This design was run with a modified .lib file in place of the original IHP SG13G2 PDK's. Gate delays, capacitances and power were changed (see the excerpt below), so these are not the results of the original IHP SG13G2. The PDK's .lef, .gds and wire RC files are unchanged.

## src/rtl/result_writeback_pkg.sv

```systemverilog
// Shared types for the calc core result path: lane geometry, FIFO entry layout
// and the two-beat serialiser state.
package calc_pkg;

    localparam int LANES      = 8;
    localparam int LANE_W     = 16;
    localparam int BEAT_LANES = 4;
    localparam int BEATS      = 2;

    typedef logic [LANES-1:0][LANE_W-1:0]      result_vec_t;
    typedef logic [BEAT_LANES-1:0][LANE_W-1:0] beat_vec_t;

    typedef struct packed {
        logic [31:0] addr;
        result_vec_t data;
    } wb_entry_t;

    typedef enum logic [0:0] {
        BEAT0 = 1'b0,
        BEAT1 = 1'b1
    } beat_e;

endpackage

```

## src/rtl/result_writeback_if.sv

```systemverilog
// Result-vector input handshake plus the B-memory write-beat port.
interface result_writeback_if;
    import calc_pkg::*;

    logic        res_valid;
    logic        res_ready;
    logic [31:0] res_addr;
    result_vec_t res_data;

    logic        mem_wr_en;
    logic        mem_wr_ready;
    logic [31:0] mem_wr_addr;
    beat_vec_t   mem_wr_data;

    // The writeback block is the slave of the result stream and drives memory writes.
    modport slave (
        input  res_valid, res_addr, res_data, mem_wr_ready,
        output res_ready, mem_wr_en, mem_wr_addr, mem_wr_data
    );

    modport master (
        output res_valid, res_addr, res_data, mem_wr_ready,
        input  res_ready, mem_wr_en, mem_wr_addr, mem_wr_data
    );

endinterface

```

## src/rtl/result_writeback_fifo.sv

```systemverilog
// Synchronous FIFO of writeback entries; registered storage, head read combinationally.
module wb_fifo
    import calc_pkg::*;
#(
    parameter int DEPTH = 4
) (
    input  logic      clk,
    input  logic      rst_n,
    input  logic      push,
    input  wb_entry_t wr_entry,
    input  logic      pop,
    output wb_entry_t rd_entry,
    output logic      full,
    output logic      empty
);

    localparam int PTR_W = $clog2(DEPTH);

    wb_entry_t        mem [DEPTH];
    logic [PTR_W-1:0] wr_ptr;
    logic [PTR_W-1:0] rd_ptr;
    logic [PTR_W:0]   count;
    logic             do_push;
    logic             do_pop;

    assign do_push = push && !full;
    assign do_pop  = pop && !empty;
    assign full    = (count == (PTR_W+1)'(DEPTH));
    assign empty   = (count == '0);

    always_ff @(posedge clk or negedge rst_n) begin
        if (!rst_n) begin
            wr_ptr <= '0;
            rd_ptr <= '0;
            count  <= '0;
        end else begin
            if (do_push) wr_ptr <= wr_ptr + 1'b1;
            if (do_pop)  rd_ptr <= rd_ptr + 1'b1;
            case ({do_push, do_pop})
                2'b10:   count <= count + 1'b1;
                2'b01:   count <= count - 1'b1;
                default: count <= count;
            endcase
        end
    end

    // NOTE: storage is deliberately not reset; occupancy gates every read, so stale
    // contents are never observed and the array can map onto plain RAM/flops.
    always_ff @(posedge clk) begin
        if (do_push) mem[wr_ptr] <= wr_entry;
    end

    assign rd_entry = mem[rd_ptr];

endmodule

```

## src/rtl/result_writeback.sv

```systemverilog
// Buffers 8-lane result vectors and writes each to B memory as two 64-bit beats.
module result_writeback
    import calc_pkg::*;
#(
    parameter int          FIFO_DEPTH  = 4,
    parameter int unsigned ADDR_STRIDE = 8,
    parameter int          CNT_W       = 16
) (
    input  logic             clk,
    input  logic             rst_n,
    result_writeback_if.slave bus,
    output logic [CNT_W-1:0] wr_count,
    output logic             idle
);

    wb_entry_t in_entry;
    wb_entry_t head;
    logic      full;
    logic      empty;
    logic      push;
    logic      pop;
    logic      xfer;
    beat_e     beat;
    beat_e     beat_next;

    assign in_entry      = '{addr: bus.res_addr, data: bus.res_data};
    assign bus.res_ready = !full;
    assign push          = bus.res_valid && !full;
    assign bus.mem_wr_en = !empty;
    assign xfer          = !empty && bus.mem_wr_ready;
    assign idle          = empty && (beat == BEAT0);

    wb_fifo #(.DEPTH(FIFO_DEPTH)) u_fifo (
        .clk      (clk),
        .rst_n    (rst_n),
        .push     (push),
        .wr_entry (in_entry),
        .pop      (pop),
        .rd_entry (head),
        .full     (full),
        .empty    (empty)
    );

    // NOTE: state and counters use non-blocking assignments so every flop samples
    // pre-edge values regardless of process evaluation order.
    always_ff @(posedge clk or negedge rst_n) begin
        if (!rst_n) begin
            beat     <= BEAT0;
            wr_count <= '0;
        end else begin
            beat <= beat_next;
            if (pop) wr_count <= wr_count + 1'b1;
        end
    end

    // NOTE: every output of this block gets a default first so no path leaves a
    // signal unassigned, which would otherwise infer a latch.
    always_comb begin
        beat_next       = beat;
        pop             = 1'b0;
        bus.mem_wr_addr = '0;
        bus.mem_wr_data = '0;
        if (!empty) begin
            case (beat)
                BEAT0: begin
                    bus.mem_wr_addr = head.addr;
                    bus.mem_wr_data = head.data[BEAT_LANES-1:0];
                    if (xfer) beat_next = BEAT1;
                end
                BEAT1: begin
                    bus.mem_wr_addr = head.addr + 32'(ADDR_STRIDE);
                    bus.mem_wr_data = head.data[LANES-1:BEAT_LANES];
                    if (xfer) begin
                        beat_next = BEAT0;
                        pop       = 1'b1;
                    end
                end
                default: beat_next = BEAT0;
            endcase
        end
    end

endmodule

```

## src/flat_wrapper.sv

```systemverilog
// flat-port wrapper written by rule: the top's interface ports become plain ports
module result_writeback_flat import calc_pkg::*;
#(
    parameter int          FIFO_DEPTH  = 4,
    parameter int unsigned ADDR_STRIDE = 8,
    parameter int          CNT_W       = 16
)
  (clk, rst_n, wr_count, idle, bus_res_valid, bus_res_addr, bus_res_data, bus_mem_wr_ready, bus_res_ready, bus_mem_wr_en, bus_mem_wr_addr, bus_mem_wr_data);
  result_writeback_if bus_i ();
  input  logic clk;
  input  logic rst_n;
  output logic [CNT_W-1:0] wr_count;
  output logic idle;
  input wire logic [$bits(bus_i.res_valid)-1:0] bus_res_valid;
  input wire logic [$bits(bus_i.res_addr)-1:0] bus_res_addr;
  input wire logic [$bits(bus_i.res_data)-1:0] bus_res_data;
  input wire logic [$bits(bus_i.mem_wr_ready)-1:0] bus_mem_wr_ready;
  output wire logic [$bits(bus_i.res_ready)-1:0] bus_res_ready;
  output wire logic [$bits(bus_i.mem_wr_en)-1:0] bus_mem_wr_en;
  output wire logic [$bits(bus_i.mem_wr_addr)-1:0] bus_mem_wr_addr;
  output wire logic [$bits(bus_i.mem_wr_data)-1:0] bus_mem_wr_data;
  assign bus_i.res_valid = bus_res_valid;
  assign bus_i.res_addr = bus_res_addr;
  assign bus_i.res_data = bus_res_data;
  assign bus_i.mem_wr_ready = bus_mem_wr_ready;
  assign bus_res_ready = bus_i.res_ready;
  assign bus_mem_wr_en = bus_i.mem_wr_en;
  assign bus_mem_wr_addr = bus_i.mem_wr_addr;
  assign bus_mem_wr_data = bus_i.mem_wr_data;
  result_writeback #(.FIFO_DEPTH(FIFO_DEPTH), .ADDR_STRIDE(ADDR_STRIDE), .CNT_W(CNT_W)) u_core (.clk(clk), .rst_n(rst_n), .bus(bus_i), .wr_count(wr_count), .idle(idle));
endmodule
```

## config.mk

```make
export PLATFORM = ihp-sg13g2
export DESIGN_NAME = result_writeback_flat
export DESIGN_NICKNAME = d
export VERILOG_FILES = /design/src/rtl/result_writeback_pkg.sv /design/src/rtl/result_writeback_if.sv /design/src/rtl/result_writeback_fifo.sv /design/src/rtl/result_writeback.sv /design/src/flat_wrapper.sv
export SDC_FILE = /design/constraint.sdc
export NUM_CORES = 1
export LEC_CHECK = 0
export ABC_AREA = 1
export ABC_CLOCK_PERIOD_IN_PS = 2900
export BUFFER_PORTS_ARGS = -buffer_cell sg13g2_buf_2
export CAP_MARGIN = 10
export CORE_MARGIN = 24
export CORE_UTILIZATION = 37
export CTS_CLUSTER_DIAMETER = 30
export CTS_CLUSTER_SIZE = 4
export DETAILED_ROUTE_END_ITERATION = 6
export HOLD_SLACK_MARGIN = 0.08
export LIB_FILES = /design/modified/sg13g2_stdcell_typ_1p20V_25C.lib
export PLACE_DENSITY = 0.51
export SETUP_SLACK_MARGIN = 0.4
export SYNTH_ARGS = -nofsm -noshare
export SYNTH_HDL_FRONTEND = slang
export SYNTH_SLANG_ARGS = --single-unit
```

## constraint.sdc

```tcl
create_clock -name clk -period 2.9 [get_ports clk]
set_input_delay 0.435 -clock clk [delete_from_list [all_inputs] [get_ports clk]]
set_output_delay 0.435 -clock clk [all_outputs]
set_load 0.03 [all_outputs]
```

## ihp-sg13g2_excerpts/config.mk

```make
# From ihp-sg13g2/config.mk (excerpt)
# The design's config.mk overrides what is set with ?=.
export DONT_USE_CELLS += \
sg13g2_lgcp_1 \
sg13g2_sighold \
sg13g2_slgcp_1 \
sg13g2_dfrbp_2
export CORE_MARGIN ?= 17.5
export PLACE_DENSITY ?= 0.65
export MIN_ROUTING_LAYER    ?= Metal2
export MAX_ROUTING_LAYER    ?= Metal5
```

## ihp-sg13g2_excerpts/tech.lef

```lef
# From ihp-sg13g2/lef/sg13g2_tech.lef (excerpt)
LAYER Metal1
  TYPE ROUTING ;
  DIRECTION HORIZONTAL ;
  PITCH 0.42 ;
  WIDTH 0.16 ;
END Metal1
LAYER Metal2
  TYPE ROUTING ;
  DIRECTION VERTICAL ;
  PITCH 0.48 ;
  WIDTH 0.20 ;
END Metal2
LAYER Metal3
  TYPE ROUTING ;
  DIRECTION HORIZONTAL ;
  PITCH 0.42 ;
  WIDTH 0.20 ;
END Metal3
LAYER Metal4
  TYPE ROUTING ;
  DIRECTION VERTICAL ;
  PITCH 0.48 ;
  WIDTH 0.20 ;
END Metal4
LAYER Metal5
  TYPE ROUTING ;
  DIRECTION HORIZONTAL ;
  PITCH 0.42 ;
  WIDTH 0.20 ;
END Metal5
# From ihp-sg13g2/lef/sg13g2_stdcell.lef (excerpt)
SITE CoreSite
  CLASS CORE ;
  SIZE 0.48 BY 3.78 ;
END CoreSite
```

## ihp-sg13g2_excerpts/setRC.tcl

```tcl
# From ihp-sg13g2/setRC.tcl (excerpt)
# kohm/um and pF/um, for estimates until the routed wires are extracted.
set_layer_rc -layer Metal2 -resistance 2.53519E-03 -capacitance 1.69121E-04
set_layer_rc -layer Metal3 -resistance 1.54329E-03 -capacitance 1.82832E-04
set_layer_rc -layer Metal4 -resistance 6.31424E-04 -capacitance 1.66454E-04
set_layer_rc -layer Metal5 -resistance 6.84051E-04 -capacitance 8.57431E-05
set_wire_rc -signal -resistance 2.07259E-03 -capacitance 1.73072E-04
set_wire_rc -clock -resistance 2.48603E-03 -capacitance 1.44812E-04
```

## ihp-sg13g2_excerpts/modified/cells.lib

```liberty
/* modified .lib: these are not the original PDK's values */
/* Excerpt of the modified library that the flow read. Cells: for some kinds of gate, the type with
   the most total area after synthesis (run 1). Some cells of the worst setup path after layout (run
   1) are included. Delay tables are given for some arcs of that path, cut to the rows and columns
   near its slews and loads. Further tables are examples, with their first few index points only.
   Other cells, attributes and tables are omitted. */
/* /design/modified/sg13g2_stdcell_typ_1p20V_25C.lib (modified) */
library (sg13g2_stdcell_typ_1p20V_25C) {
  delay_model : table_lookup;
  capacitive_load_unit (1,pf);
  leakage_power_unit : "1pW";
  time_unit : "1ns";
  voltage_unit : "1V";
  input_threshold_pct_fall : 50;
  input_threshold_pct_rise : 50;
  nom_voltage : 1.2;
  output_threshold_pct_fall : 50;
  output_threshold_pct_rise : 50;
  slew_lower_threshold_pct_fall : 20;
  slew_lower_threshold_pct_rise : 20;
  slew_upper_threshold_pct_fall : 80;
  slew_upper_threshold_pct_rise : 80;
  power_lut_template (POWER_7x7ds1) {
    variable_1 : input_transition_time;
    variable_2 : total_output_net_capacitance;
  }
  lu_table_template (TIMING_DELAY_7x7ds1) {
    variable_1 : input_net_transition;
    variable_2 : total_output_net_capacitance;
  }
  power_lut_template (passive_POWER_7x1ds1) {
    variable_1 : input_transition_time;
  }
  cell (sg13g2_a21oi_1) {
    area : 9.072;
    cell_leakage_power : 67.5414;
    pin (Y) {
      direction : "output";
      function : "!((A1*A2)+B1)";
      timing () {
        related_pin : "A1";
        timing_sense : negative_unate;
        timing_type : combinational;
        cell_rise (TIMING_DELAY_7x7ds1) {
          index_1 ("0.0186, 0.0966");
          index_2 ("0.001, 0.0234");
          values ( \
            "0.0572304, 0.218018", \
            "0.0886303, 0.257618" \
          );
        }
      }
    }
    pin (A1) {
      direction : "input";
      capacitance : 0.0030742;
    }
    pin (A2) {
      direction : "input";
      capacitance : 0.00311048;
    }
    pin (B1) {
      direction : "input";
      capacitance : 0.00293586;
    }
  }
  cell (sg13g2_and2_1) {
    area : 9.072;
    cell_leakage_power : 134.858;
    pin (X) {
      direction : "output";
      function : "(A*B)";
      timing () {
        related_pin : "A";
        timing_sense : positive_unate;
        timing_type : combinational;
        cell_rise (TIMING_DELAY_7x7ds1) {
          index_1 ("0.0186, 0.0966");
          index_2 ("0.001, 0.0234");
          values ( \
            "0.08022, 0.163449", \
            "0.11917, 0.203576" \
          );
        }
      }
    }
    pin (A) {
      direction : "input";
      capacitance : 0.00251713;
    }
    pin (B) {
      direction : "input";
      capacitance : 0.00251076;
    }
  }
  cell (sg13g2_buf_2) {
    area : 9.072;
    cell_leakage_power : 143.421;
    pin (X) {
      direction : "output";
      function : "A";
      timing () {
        related_pin : "A";
        timing_sense : positive_unate;
        timing_type : combinational;
        cell_fall (TIMING_DELAY_7x7ds1) {
          index_1 ("0.0186, 0.0966");
          index_2 ("0.001, 0.0468");
          values ( \
            "0.0659315, 0.132373", \
            "0.105115, 0.172961" \
          );
        }
      }
    }
    pin (A) {
      direction : "input";
      capacitance : 0.00340504;
    }
  }
  cell (sg13g2_dfrbpq_1) {
    area : 48.9888;
    cell_leakage_power : 290.994;
    pin (Q) {
      direction : "output";
      function : "IQ";
    }
    pin (CLK) {
      direction : "input";
      capacitance : 0.00332362;
      internal_power () {
        rise_power (passive_POWER_7x1ds1) {
          index_1 ("0.0186, 0.0966");
          values ( \
            "0.0201052, 0.0194021" \
          );
        }
      }
    }
    pin (D) {
      direction : "input";
      capacitance : 0.00170354;
    }
    pin (RESET_B) {
      direction : "input";
      capacitance : 0.00610399;
    }
    ff (IQ,IQN) {
      clear : "RESET_B'";
      clocked_on : "CLK";
      next_state : "D";
    }
  }
  cell (sg13g2_dfrbpq_2) {
    area : 50.8032;
    pin (Q) {
      direction : "output";
      function : "IQ";
      timing () {
        related_pin : "CLK";
        timing_sense : non_unate;
        timing_type : rising_edge;
        cell_rise (TIMING_DELAY_7x7ds1) {
          index_1 ("0.0186, 0.0966");
          index_2 ("0.0468, 0.078");
          values ( \
            "0.220105, 0.26018", \
            "0.254642, 0.294686" \
          );
        }
      }
    }
    pin (CLK) {
      direction : "input";
      capacitance : 0.00333487;
    }
    pin (D) {
      direction : "input";
      capacitance : 0.00170794;
    }
    pin (RESET_B) {
      direction : "input";
      capacitance : 0.00615686;
    }
    ff (IQ,IQN) {
      clear : "RESET_B'";
      clocked_on : "CLK";
      next_state : "D";
    }
  }
  cell (sg13g2_inv_1) {
    area : 5.4432;
    cell_leakage_power : 36.5419;
    pin (Y) {
      direction : "output";
      function : "!(A)";
    }
    pin (A) {
      direction : "input";
      capacitance : 0.00283878;
    }
  }
  cell (sg13g2_inv_2) {
    area : 7.2576;
    pin (Y) {
      direction : "output";
      function : "!(A)";
      timing () {
        related_pin : "A";
        timing_sense : negative_unate;
        timing_type : combinational;
        cell_rise (TIMING_DELAY_7x7ds1) {
          index_1 ("0.0186, 0.0966, 0.174");
          index_2 ("0.001, 0.0468");
          values ( \
            "0.0139478, 0.0657556", \
            "0.0262575, 0.0988385", \
            "0.0322347, 0.124882" \
          );
        }
      }
    }
    pin (A) {
      direction : "input";
      capacitance : 0.00561813;
    }
  }
  cell (sg13g2_mux2_1) {
    area : 18.144;
    cell_leakage_power : 169.974;
    pin (X) {
      direction : "output";
      function : "(!S*A0)+(S*A1)";
      timing () {
        related_pin : "A0";
        timing_sense : positive_unate;
        timing_type : combinational;
        cell_rise (TIMING_DELAY_7x7ds1) {
          index_1 ("0.0186, 0.0966, 0.174");
          index_2 ("0.001, 0.0234");
          values ( \
            "0.0528785, 0.100146", \
            "0.0766482, 0.124138", \
            "0.0928234, 0.140911" \
          );
        }
      }
    }
    pin (A0) {
      direction : "input";
      capacitance : 0.00369813;
    }
    pin (A1) {
      direction : "input";
      capacitance : 0.00383653;
    }
    pin (S) {
      direction : "input";
      capacitance : 0.00671691;
    }
  }
  cell (sg13g2_nand2_1) {
    area : 7.2576;
    cell_leakage_power : 47.9349;
    pin (Y) {
      direction : "output";
      function : "!(A*B)";
      internal_power () {
        related_pin : "B";
        rise_power (POWER_7x7ds1) {
          index_1 ("0.0186, 0.0966, 0.174");
          index_2 ("0.001, 0.0234");
          values ( \
            "0.00245523, 0.00264093", \
            "0.00226322, 0.00246959", \
            "0.00240965, 0.00239197" \
          );
        }
      }
    }
    pin (A) {
      direction : "input";
      capacitance : 0.0043289;
    }
    pin (B) {
      direction : "input";
      capacitance : 0.00446718;
    }
  }
  cell (sg13g2_nand3_1) {
    area : 9.072;
    pin (Y) {
      direction : "output";
      function : "!(A*B*C)";
      timing () {
        related_pin : "A";
        timing_sense : negative_unate;
        timing_type : combinational;
        cell_fall (TIMING_DELAY_7x7ds1) {
          index_1 ("0.0186, 0.0966");
          index_2 ("0.001, 0.0234");
          values ( \
            "0.03119, 0.127973", \
            "0.0492886, 0.154128" \
          );
        }
      }
    }
    pin (A) {
      direction : "input";
      capacitance : 0.00431965;
    }
    pin (B) {
      direction : "input";
      capacitance : 0.00451424;
    }
    pin (C) {
      direction : "input";
      capacitance : 0.00446876;
    }
  }
  cell (sg13g2_nor2_1) {
    area : 7.2576;
    cell_leakage_power : 63.8511;
    pin (Y) {
      direction : "output";
      function : "!(A+B)";
      timing () {
        related_pin : "A";
        timing_sense : negative_unate;
        timing_type : combinational;
        cell_rise (TIMING_DELAY_7x7ds1) {
          index_1 ("0.0186, 0.0966, 0.174");
          index_2 ("0.001, 0.0234, 0.039");
          values ( \
            "0.0360752, 0.148709, 0.225919", \
            "0.0564251, 0.175474, 0.252944", \
            "0.0674825, 0.198829, 0.277286" \
          );
        }
      }
    }
    pin (A) {
      direction : "input";
      capacitance : 0.00331434;
    }
    pin (B) {
      direction : "input";
      capacitance : 0.00318178;
    }
  }
  cell (sg13g2_o21ai_1) {
    area : 9.072;
    cell_leakage_power : 73.4512;
    pin (Y) {
      direction : "output";
      function : "!((A1+A2)*B1)";
      timing () {
        related_pin : "A1";
        timing_sense : negative_unate;
        timing_type : combinational;
        cell_rise (TIMING_DELAY_7x7ds1) {
          index_1 ("0.0186, 0.0966, 0.174");
          index_2 ("0.001, 0.0234");
          values ( \
            "0.082215, 0.275061", \
            "0.117278, 0.314919", \
            "0.140077, 0.349031" \
          );
        }
      }
      internal_power () {
        related_pin : "B1";
        rise_power (POWER_7x7ds1) {
          index_1 ("0.0186, 0.0966");
          index_2 ("0.001, 0.0234");
          values ( \
            "0.00217494, 0.00283448", \
            "0.00197797, 0.00253137" \
          );
        }
      }
    }
    pin (A1) {
      direction : "input";
      capacitance : 0.00465274;
    }
    pin (A2) {
      direction : "input";
      capacitance : 0.00461003;
    }
    pin (B1) {
      direction : "input";
      capacitance : 0.00442929;
    }
  }
  cell (sg13g2_tiehi) {
    area : 7.2576;
    cell_leakage_power : 37.1623;
    pin (L_HI) {
      direction : "output";
      function : "1";
    }
  }
  cell (sg13g2_xnor2_1) {
    area : 14.5152;
    cell_leakage_power : 128.546;
    pin (Y) {
      direction : "output";
      function : "!(A^B)";
      timing () {
        related_pin : "A";
        timing_sense : non_unate;
        timing_type : combinational;
        cell_rise (TIMING_DELAY_7x7ds1) {
          index_1 ("0.0186, 0.0966");
          index_2 ("0.001, 0.0234");
          values ( \
            "0.0489565, 0.167773", \
            "0.073744, 0.196725" \
          );
        }
      }
    }
    pin (A) {
      direction : "input";
      capacitance : 0.00803916;
    }
    pin (B) {
      direction : "input";
      capacitance : 0.00727628;
    }
  }
}
```

# results with the modified .lib
# Cells and area after synthesis (run 1), for the excerpt's cell types
# synth_cells_by_type
lib_cell,n,area_um2
dfrbpq_1,664,32528.6
o21ai_1,784,7112.4
nand2_1,724,5254.5
a21oi_1,212,1923.3
inv_1,273,1486.0
buf_2,153,1388.0
nor2_1,189,1371.7
mux2_1,66,1197.5
nand3_1,131,1188.4
xnor2_1,15,217.7
and2_1,2,18.1
inv_2,1,7.3
tiehi,1,7.3
other types (17),459,4540.8
all cells,3674,58241.6

# Slew, load and delay along the final worst setup path (run 1)
# Loads are pin plus wire capacitance. Wire resistance can move a delay away from a plain table lookup.
# layout_launch
kind,register -> output
launch_clk_at_ns,0.4850
# layout_path_arcs
lib_cell,pins,edge_in_out,input_wire_delay_ns,input_transition_ns,fanout,load_pF,cell_delay_ns
dfrbpq_2,CLK to Q,rise to rise,0.0000,0.0218,3,0.0542,0.2298
buf_16,A to X,rise to rise,0.0023,0.1073,5,0.1118,0.1276
buf_16,A to X,rise to rise,0.0011,0.0468,2,0.0434,0.0841
buf_16,A to X,rise to rise,0.0004,0.0275,7,0.0560,0.0764
nand2_2,A to Y,rise to fall,0.0012,0.0296,1,0.0050,0.0282
nand3_1,B to Y,fall to rise,0.0000,0.0224,1,0.0059,0.0319
nand2_1,B to Y,rise to fall,0.0000,0.0413,2,0.0108,0.0598
buf_1,A to X,fall to fall,0.0000,0.0518,1,0.0051,0.0829
buf_1,A to X,fall to fall,0.0000,0.0283,1,0.0048,0.0714
buf_1,A to X,fall to fall,0.0000,0.0268,1,0.0045,0.0698
buf_1,A to X,fall to fall,0.0000,0.0258,1,0.0072,0.0767
buf_2,A to X,fall to fall,0.0001,0.0341,1,0.0073,0.0829
buf_1,A to X,fall to fall,0.0001,0.0268,1,0.0069,0.0764
buf_1,A to X,fall to fall,0.0001,0.0332,1,0.0070,0.0795
buf_2,A to X,fall to fall,0.0001,0.0336,1,0.0104,0.0870
buf_1,A to X,fall to fall,0.0002,0.0310,1,0.0067,0.0777
buf_1,A to X,fall to fall,0.0001,0.0326,1,0.0054,0.0749
nand2b_1,B to Y,fall to rise,0.0000,0.0286,1,0.0051,0.0297
nand3_1,A to Y,rise to fall,0.0000,0.0256,1,0.0107,0.0750
inv_2,A to Y,fall to rise,0.0002,0.0852,1,0.0115,0.0404
buf_8,A to X,rise to rise,0.0000,0.0320,1,0.0354,0.0817
# layout_capture
t_arrival_ns,2.1357
required_time_ns,2.4650
setup_slack_ns,0.3293

# results with the modified .lib
==> results of run 1 <==
[per-stage QoR]
stage / hold slack [ns] / worst slack [ns]
2_1_floorplan: 0.246 / 0.899
6_report: 0.162 / 0.329
3_5_place_dp: 0.258 / 0.221
3_3_place_gp: 0.257 / 0.389
4_1_cts: 0.0808 / 0.256
5_1_grt: 0.0901 / 0.121
[critical path: stages, from the launching register on]
cell and delay (ns):
dfrbpq_2 0.23, buf_16 0.13, buf_16 0.08, buf_16 0.08
nand2_2 0.03, nand3_1 0.03, nand2_1 0.06, buf_1 0.08
buf_1 0.07, buf_1 0.07, buf_1 0.08, buf_2 0.08
buf_1 0.08, buf_1 0.08, buf_2 0.09, buf_1 0.08
buf_1 0.07, nand2b_1 0.03, nand3_1 0.08, inv_2 0.04
buf_8 0.08
[state kept, by name (all words and copies together), names as in the netlist]
register and flops:
u_core.beat 1, u_core.u_fifo.count 3, u_core.u_fifo.mem 640, u_core.u_fifo.rd_ptr 2, u_core.u_fifo.wr_ptr 2, u_core.wr_count 16
[final cells by class]
cell class | count | area [µm²] | share of cell area [%]
Tie cell | 640 | 4640 | 5.27
Timing Repair Buffer | 924 | 10900 | 12.4
Clock buffer | 428 | 16100 | 18.3
Sequential cell | 664 | 32500 | 36.9
Multi-Input combinational cell | 2465 | 22100 | 25.1
Inverter | 275 | 1560 | 1.77
Clock inverter | 39 | 283 | 0.321
[kinds of logic (layout without fill, tap and decap cells)]
| logic type | Yosys count | after routing |
|---|---|---|
| other cells | 1 | 640 |
| compound gates | 1061 | 1061 |
| buf+inv | 544 | 1666 |
| xor+xnor | 20 | 20 |
| mux | 66 | 66 |
| simple gates | 1318 | 1318 |
| flops | 664 | 664 |
[worst paths after layout]
path | depth (start not counted) | from | end
worst max-delay path | 20 | u_core.u_fifo.rd_ptr[0]$_DFFE_PN0P_ | bus_mem_wr_addr[10]
worst min-delay path | 3 | bus_res_data[4] | u_core.u_fifo.mem[1][4]$_DFFE_PP_
worst max register to register | 10 | u_core.u_fifo.count[0]$_DFFE_PN0P_ | u_core.u_fifo.mem[2][83]$_DFFE_PP_
worst min register to register | 1 | u_core.wr_count[15]$_DFFE_PN0P_ | u_core.wr_count[15]$_DFFE_PN0P_
max in group asynchronous | 3 | rst_n | u_core.u_fifo.wr_ptr[1]$_DFFE_PN0P_
min in group asynchronous | 2 | rst_n | u_core.wr_count[15]$_DFFE_PN0P_
[routing by layer]
metal / wire length (µm) / vias up
Metal5: 13 / -
Metal4: 2100 / 4
Metal3: 61100 / 326
Metal2: 73400 / 12580
Metal1: - / 15425
[timing repair]
item / 4_1_cts / 5_1_grt
resized for setup: 307 / 237
hold buffers: 55 / 0
setup buffers: 97 / 31
endpoints found under the setup margin: 97 / 93
pin swaps: 43 / 106
hold endpoints to repair: 57 / 0
[power groups by stage]
stage,Combinational (mW),Sequential (mW),Clock (mW)
floorplan,11.7,34.3,0
global placement,16.1,34.7,0
detailed placement,16.2,34.7,0
CTS,18.3,34.6,25.7
global route,21.8,34.9,26.3
finish,20.0,34.5,25.6
[layout by cell type (no fill, tap or decap), types with 6 or more instances in the layout]
master,instances
nor2b_1,15
nand2b_1,207
tiehi,640
nand2_2,22
a21oi_1,159
nor2b_2,6
buf_16,357
xnor2_1,15
a22oi_1,65
dfrbpq_1,661
buf_8,120
inv_1,263
nor3_2,20
nor2_1,174
mux2_1,66
nand3_1,131
a21oi_2,53
buf_2,403
inv_2,47
buf_1,357
nand2_1,707
buf_4,60
o21ai_1,784
dlygate4sd3_1,55
nor2_2,21
==> impl_metrics.yaml, run 1 <==
detailed_routing:
  drt_iter0_markers: 1102
  drc: 0
  vias: 28335
  drtAntennaViolNets: 0
  wl_per_cell_um: 25.1
  drt-total-wl_um: 137000
  viasPerCell: 5.21
  first_pass_iters: 5
sta:
  finalSetupTns_ns: 0
  rsz0062_at_grt: "yes"
  slew_headroom_pct: 79.6
  drv_fanout: 1
  final-hold-violation-count: 0
  finalCriticalPeriod_ns: 2.57
  drv_slew: 0
  fin_worst_skew_ns: 0.00815
  fmax_mhz: 389
  setup-violations-final: 0
  worst_slew_pin_slew_ns: 0.512
  fin_crit_sh_pct: 88.6
synth:
  yosysMostFrequentCell: "o21ai_1"
  yosysUniqueCellTypes: 30
  synth_area_leader_cell: "dfrbpq_1"
  synth-main-ff-cell: "dfrbpq_1"
  synth-seq-cells: 664
  netlist_area_um2: 58200
  synthXorXnorAreaFrac_pct: 0.498
  synth_area_leaders: "dfrbpq_1 56%, o21ai_1 12%, nand2_1 9.0%"
  syn_avg_cell_area_um2: 15.9
  yosysSeqAreaShare_pct: 55.9
  synthSimpleGateAreaFrac_pct: 17.8
  yosys_warnings: 1
  synth_top_area_share_pct: 55.9
  synthTopCellsByCount: "784 x o21ai_1, 724 x nand2_1, 664 x dfrbpq_1, 273 x inv_1, 212 x a21oi_1"
  synth_comb_area_leader: "simple AND/OR/NAND/NOR gates"
  synth_cells: 3674
  synth_mux_area_share_pct: 2.06
  synth_compound_area_share_pct: 16.7
worst_setup_path:
  critPathRequiredTime_ns: 2.47
  critPathLaunchType: "flip-flop"
  end_kind: "output port"
  arrival_ns: 2.14
  criticalPathCategory: "flip-flop to output port"
  worstPathMaxFanout: 7
  ff2ff_setup_slack_ns: 0.89
die:
  die_w_um: 445
  num_io_pins: 279
  die_h_um: 445
  start_util_pct: 37.4
  die-area_um2: 198000
  tapCellCount: 0
  num_rows: 104
  core_area_um2: 156000
placed_design:
  dp_cells: 4785
  placed_area_um2: 66600
  gp_congestion: 0.492
  portBuffers: 278
  dp_hpwl_um: 100000
pwr:
  leakagePower_nw: 3300
  pwr-share-clk_pct: 32.0
  p_int_mw: 61.5
  combPwrFrac_pct: 25.0
  p_total_mw: 80.2
  peakVddDrop_mv: 36.8
  switching_share_pct: 23.3
  power.switching_mw: 18.7
  seqPwrFrac_pct: 43.1
  power_density_nw_per_um2: 909
global_routing:
  grt_first_pass_wirelength_um: 205000
  grt_max_degree: 17
  antenna_found_initial: 1
  grt_busiest_layer: "Metal2"
  grt_util_metal2_pct: 20.9
  grt_use_total_pct: 8.77
  use_metal3_pct: 14.7
  overflow: 0
  gr-usage-metal4_pct: 0.0570
  grt_pass1_vias: 29283
clock_network:
  root_buffer: "buf_16"
  clkTransAtPathRegs_ns: 0.02
  cts_tree: "built"
  clockBufferDepth: 4
  htree_levels: 6
  cts_buffers: 315
  clock_sinks: 664
  insertion_delay_ns: 0.49
final_layout:
  fin_cells: 5435
  area_growth_pct: 51.5
  final_net_count: 5449
  final_core_util_pct: 56.6
  drive_gt1_share_pct: 20.6
  fillCellCount: 8349
  fin_area_um2: 88200
  diodes: 0
flow_run:
  drv_cap: 0
status:
  status: "finished with violations"
  violations: "max-fanout violations"
worst_hold_path:
  hold_path.class: "input port to flip-flop"
Note: power is estimated with default switching activity, not from simulation.
==> run 2: changes to the inputs <==
--- a/config.mk
+++ b/config.mk
@@ -16,7 +16,7 @@
 export DETAILED_ROUTE_END_ITERATION = 6
 export HOLD_SLACK_MARGIN = 0.08
 export LIB_FILES = /design/modified/sg13g2_stdcell_typ_1p20V_25C.lib
-export PLACE_DENSITY = 0.51
+export PLACE_DENSITY = 0.61
 export SETUP_SLACK_MARGIN = 0.4
 export SYNTH_ARGS = -nofsm -noshare
 export SYNTH_HDL_FRONTEND = slang
# results with the modified .lib
==> run 2 against run 1 <==
Compared with the run above: the flow still finishes with violations (max-fanout violations); critical path depth is 4 lower; wire length decreased by 3.3%; hold slack got worse by 0.0079 ns; clock skew grew 0.010 ns; core utilization down 2.8 points; global-route usage down 0.23 points; clock power decreased by 17%; non-clock buffer count shrank 59; sequential share of layout area is 1.9 points higher; largest power group unchanged.
==> impl_metrics.yaml, run 2 (synthesized netlist as in run 1, its figures left out) <==
status:
  status: "finished with violations"
  violations: "max-fanout violations"
detailed_routing:
  viasPerCell: 5.31
  wl_metal3_um: 57400
  drt-total-wl_um: 132000
  vias: 28214
  drtAntennaViolNets: 0
  drc: 0
  metal2_length_um: 71700
  drt_iter0_markers: 1492
  wl_metal4_um: 2930
  top_layer_used: "Metal5"
  first_pass_iters: 5
  wl_per_cell_um: 24.9
final_layout:
  top_register: "u_core.u_fifo.mem"
  final_net_count: 5342
  largestRegisters: "u_core.u_fifo.mem (640), u_core.wr_count (16), u_core.u_fifo.count (3)"
  area_growth_pct: 44.0
  drive_gt1_share_pct: 18.8
  mostFrequentLayoutCell: "o21ai_1"
  diodes: 0
  fillCellCount: 8428
  largest_reg_flops: 640
  final_cell_mix: "784 x o21ai_1, 706 x nand2_1, 661 x dfrbpq_1"
worst_setup_path:
  cp.buffers_inverters: 4
  cpMaxStageDelayCell: "dfrbpq_2"
  crit_family: "simple AND/OR/NAND/NOR gates"
  end_kind: "output port"
  cp_slowest_stage_delay_ns: 0.26
  crit_chain: "buf_8 -> buf_16 -> nand2_2 -> nand3_1 -> nand3_1 -> nor2_2 -> buf_2 -> nand2_2 -> nor2_2 -> nand2_2 -> nor3_2 -> nand2_2 -> nor2_1 -> nor2_1 -> nor3_2 -> buf_8"
  critPathLaunchType: "flip-flop"
  critPathRequiredTime_ns: 2.47
  arrival_ns: 2.18
  worstPathMaxFanout: 6
  ff2ff_setup_slack_ns: 0.96
  criticalPathCategory: "flip-flop to output port"
  cpMostUsedCell: "nand2_2"
clock_network:
  insertion_delay_ns: 0.51
  clock_sinks: 664
  clockBufferDepth: 4
  htree_levels: 5
  root_buffer: "buf_16"
  cts_tree: "built"
  cts_buffers: 267
  clkTransAtPathRegs_ns: 0.02
sta:
  finalSetupTns_ns: 0
  finalCriticalPeriod_ns: 2.61
  fin_worst_skew_ns: 0.0182
  rsz0062_at_grt: "yes"
  fmax_mhz: 382
  fin_crit_sh_pct: 90.2
  worst_slew_pin_slew_ns: 0.462
  slew_headroom_pct: 81.6
  final-hold-violation-count: 0
  drv_slew: 0
  setup-violations-final: 0
  drv_fanout: 1
global_routing:
  grt_pass1_vias: 28910
  overflow: 0
  antenna_found_initial: 1
  grt_first_pass_wirelength_um: 200000
  grt_max_degree: 17
  grt_use_total_pct: 8.54
pwr:
  leakagePower_nw: 3410
  p_total_mw: 74.3
  power_density_nw_per_um2: 885
  power.switching_mw: 17.5
  switching_share_pct: 23.6
  seqPwrFrac_pct: 46.5
  combPwrFrac_pct: 24.9
  peakVddDrop_mv: 15.6
  pwr-share-clk_pct: 28.6
  p_int_mw: 56.8
placed_design:
  gp_congestion: 0.491
  dp_hpwl_um: 98500
  portBuffers: 278
die:
  die_h_um: 445
  num_io_pins: 279
  die-area_um2: 198000
  num_rows: 104
  die_w_um: 445
  start_util_pct: 37.4
  tapCellCount: 0
  core_area_um2: 156000
worst_hold_path:
  hold_path.class: "input port to flip-flop"
flow_run:
  drv_cap: 0
[run 2: cell count changes in the layout (fill, tap and decap cells not counted), moves of 6 or more]
cell           delta
a21oi_1          +11
buf_4             -6
dlygate4sd3_1    +21
a21oi_2          -11
buf_16           -69
buf_1            -40
buf_8            -56
buf_2            +23
[run 2: timing repair]
item,CTS,global route
hold endpoints to repair,71,22
setup buffers,39,20
cloned,0,0
pin swaps,45,46
hold buffers,64,12
setup endpoints to repair,92,96
resized for setup,284,95
[run 2: per-layer routing]
layer	vias up	track usage [%]
Metal1	15164	-
Metal2	12644	21.0
Metal3	400	13.8
Metal4	6	0.0507
Metal5	-	0
[run 2: final cells by class]
type	count	area [µm²]	area share [%]
Clock buffer	360	13200	15.7
Clock inverter	44	319	0.381
Inverter	275	1530	1.82
Multi-Input combinational cell	2465	22100	26.3
Sequential cell	664	32500	38.8
Tie cell	640	4640	5.54
Timing Repair Buffer	865	9590	11.4
[run 2: worst paths after layout]
path                                                     start                            endpoint  cells after the start
setup / recovery           u_core.u_fifo.rd_ptr[0]$_DFFE_PN0P_                 bus_mem_wr_addr[30]                     16
hold / removal                                 bus_res_data[0]   u_core.u_fifo.mem[1][0]$_DFFE_PP_                      3
setup reg to reg            u_core.u_fifo.count[0]$_DFFE_PN0P_  u_core.u_fifo.mem[3][69]$_DFFE_PP_                      9
hold reg to reg                u_core.wr_count[15]$_DFFE_PN0P_     u_core.wr_count[15]$_DFFE_PN0P_                      1
max in group asynchronous                                rst_n      u_core.wr_count[9]$_DFFE_PN0P_                      5
min in group asynchronous                                rst_n      u_core.wr_count[7]$_DFFE_PN0P_                      2
[run 2: power by group through the flow]
stage               Sequential, mW  Combinational (mW)  Clock, mW
detailed placement            34.7                16.0          0
CTS                           34.6                17.8       21.3
global route                  34.9                20.2       21.8
floorplan                     34.3                11.7          0
global placement              34.6                15.8          0
finish                        34.6                18.5       21.2
[run 2: worst min-delay path, stage by stage]
cell and delay, ns:
buf_2 0.09, nor2_1 0.06, a21oi_1 0.04
[run 2: per-stage QoR]
stage                     cell area [µm²]  worst slack (ns)  std cells  util, %  hold WS [ns]
after CTS                           82800             0.239       5281     53.1        0.0847
after floorplan                     62900             0.899       4313        -         0.246
after global placement              66500             0.494       4774     42.6         0.255
final                               83900             0.285       5313     53.8         0.154
after detailed placement            66500             0.470       4774     42.6         0.257
after global routing                83900            0.0688       5313     53.8        0.0833
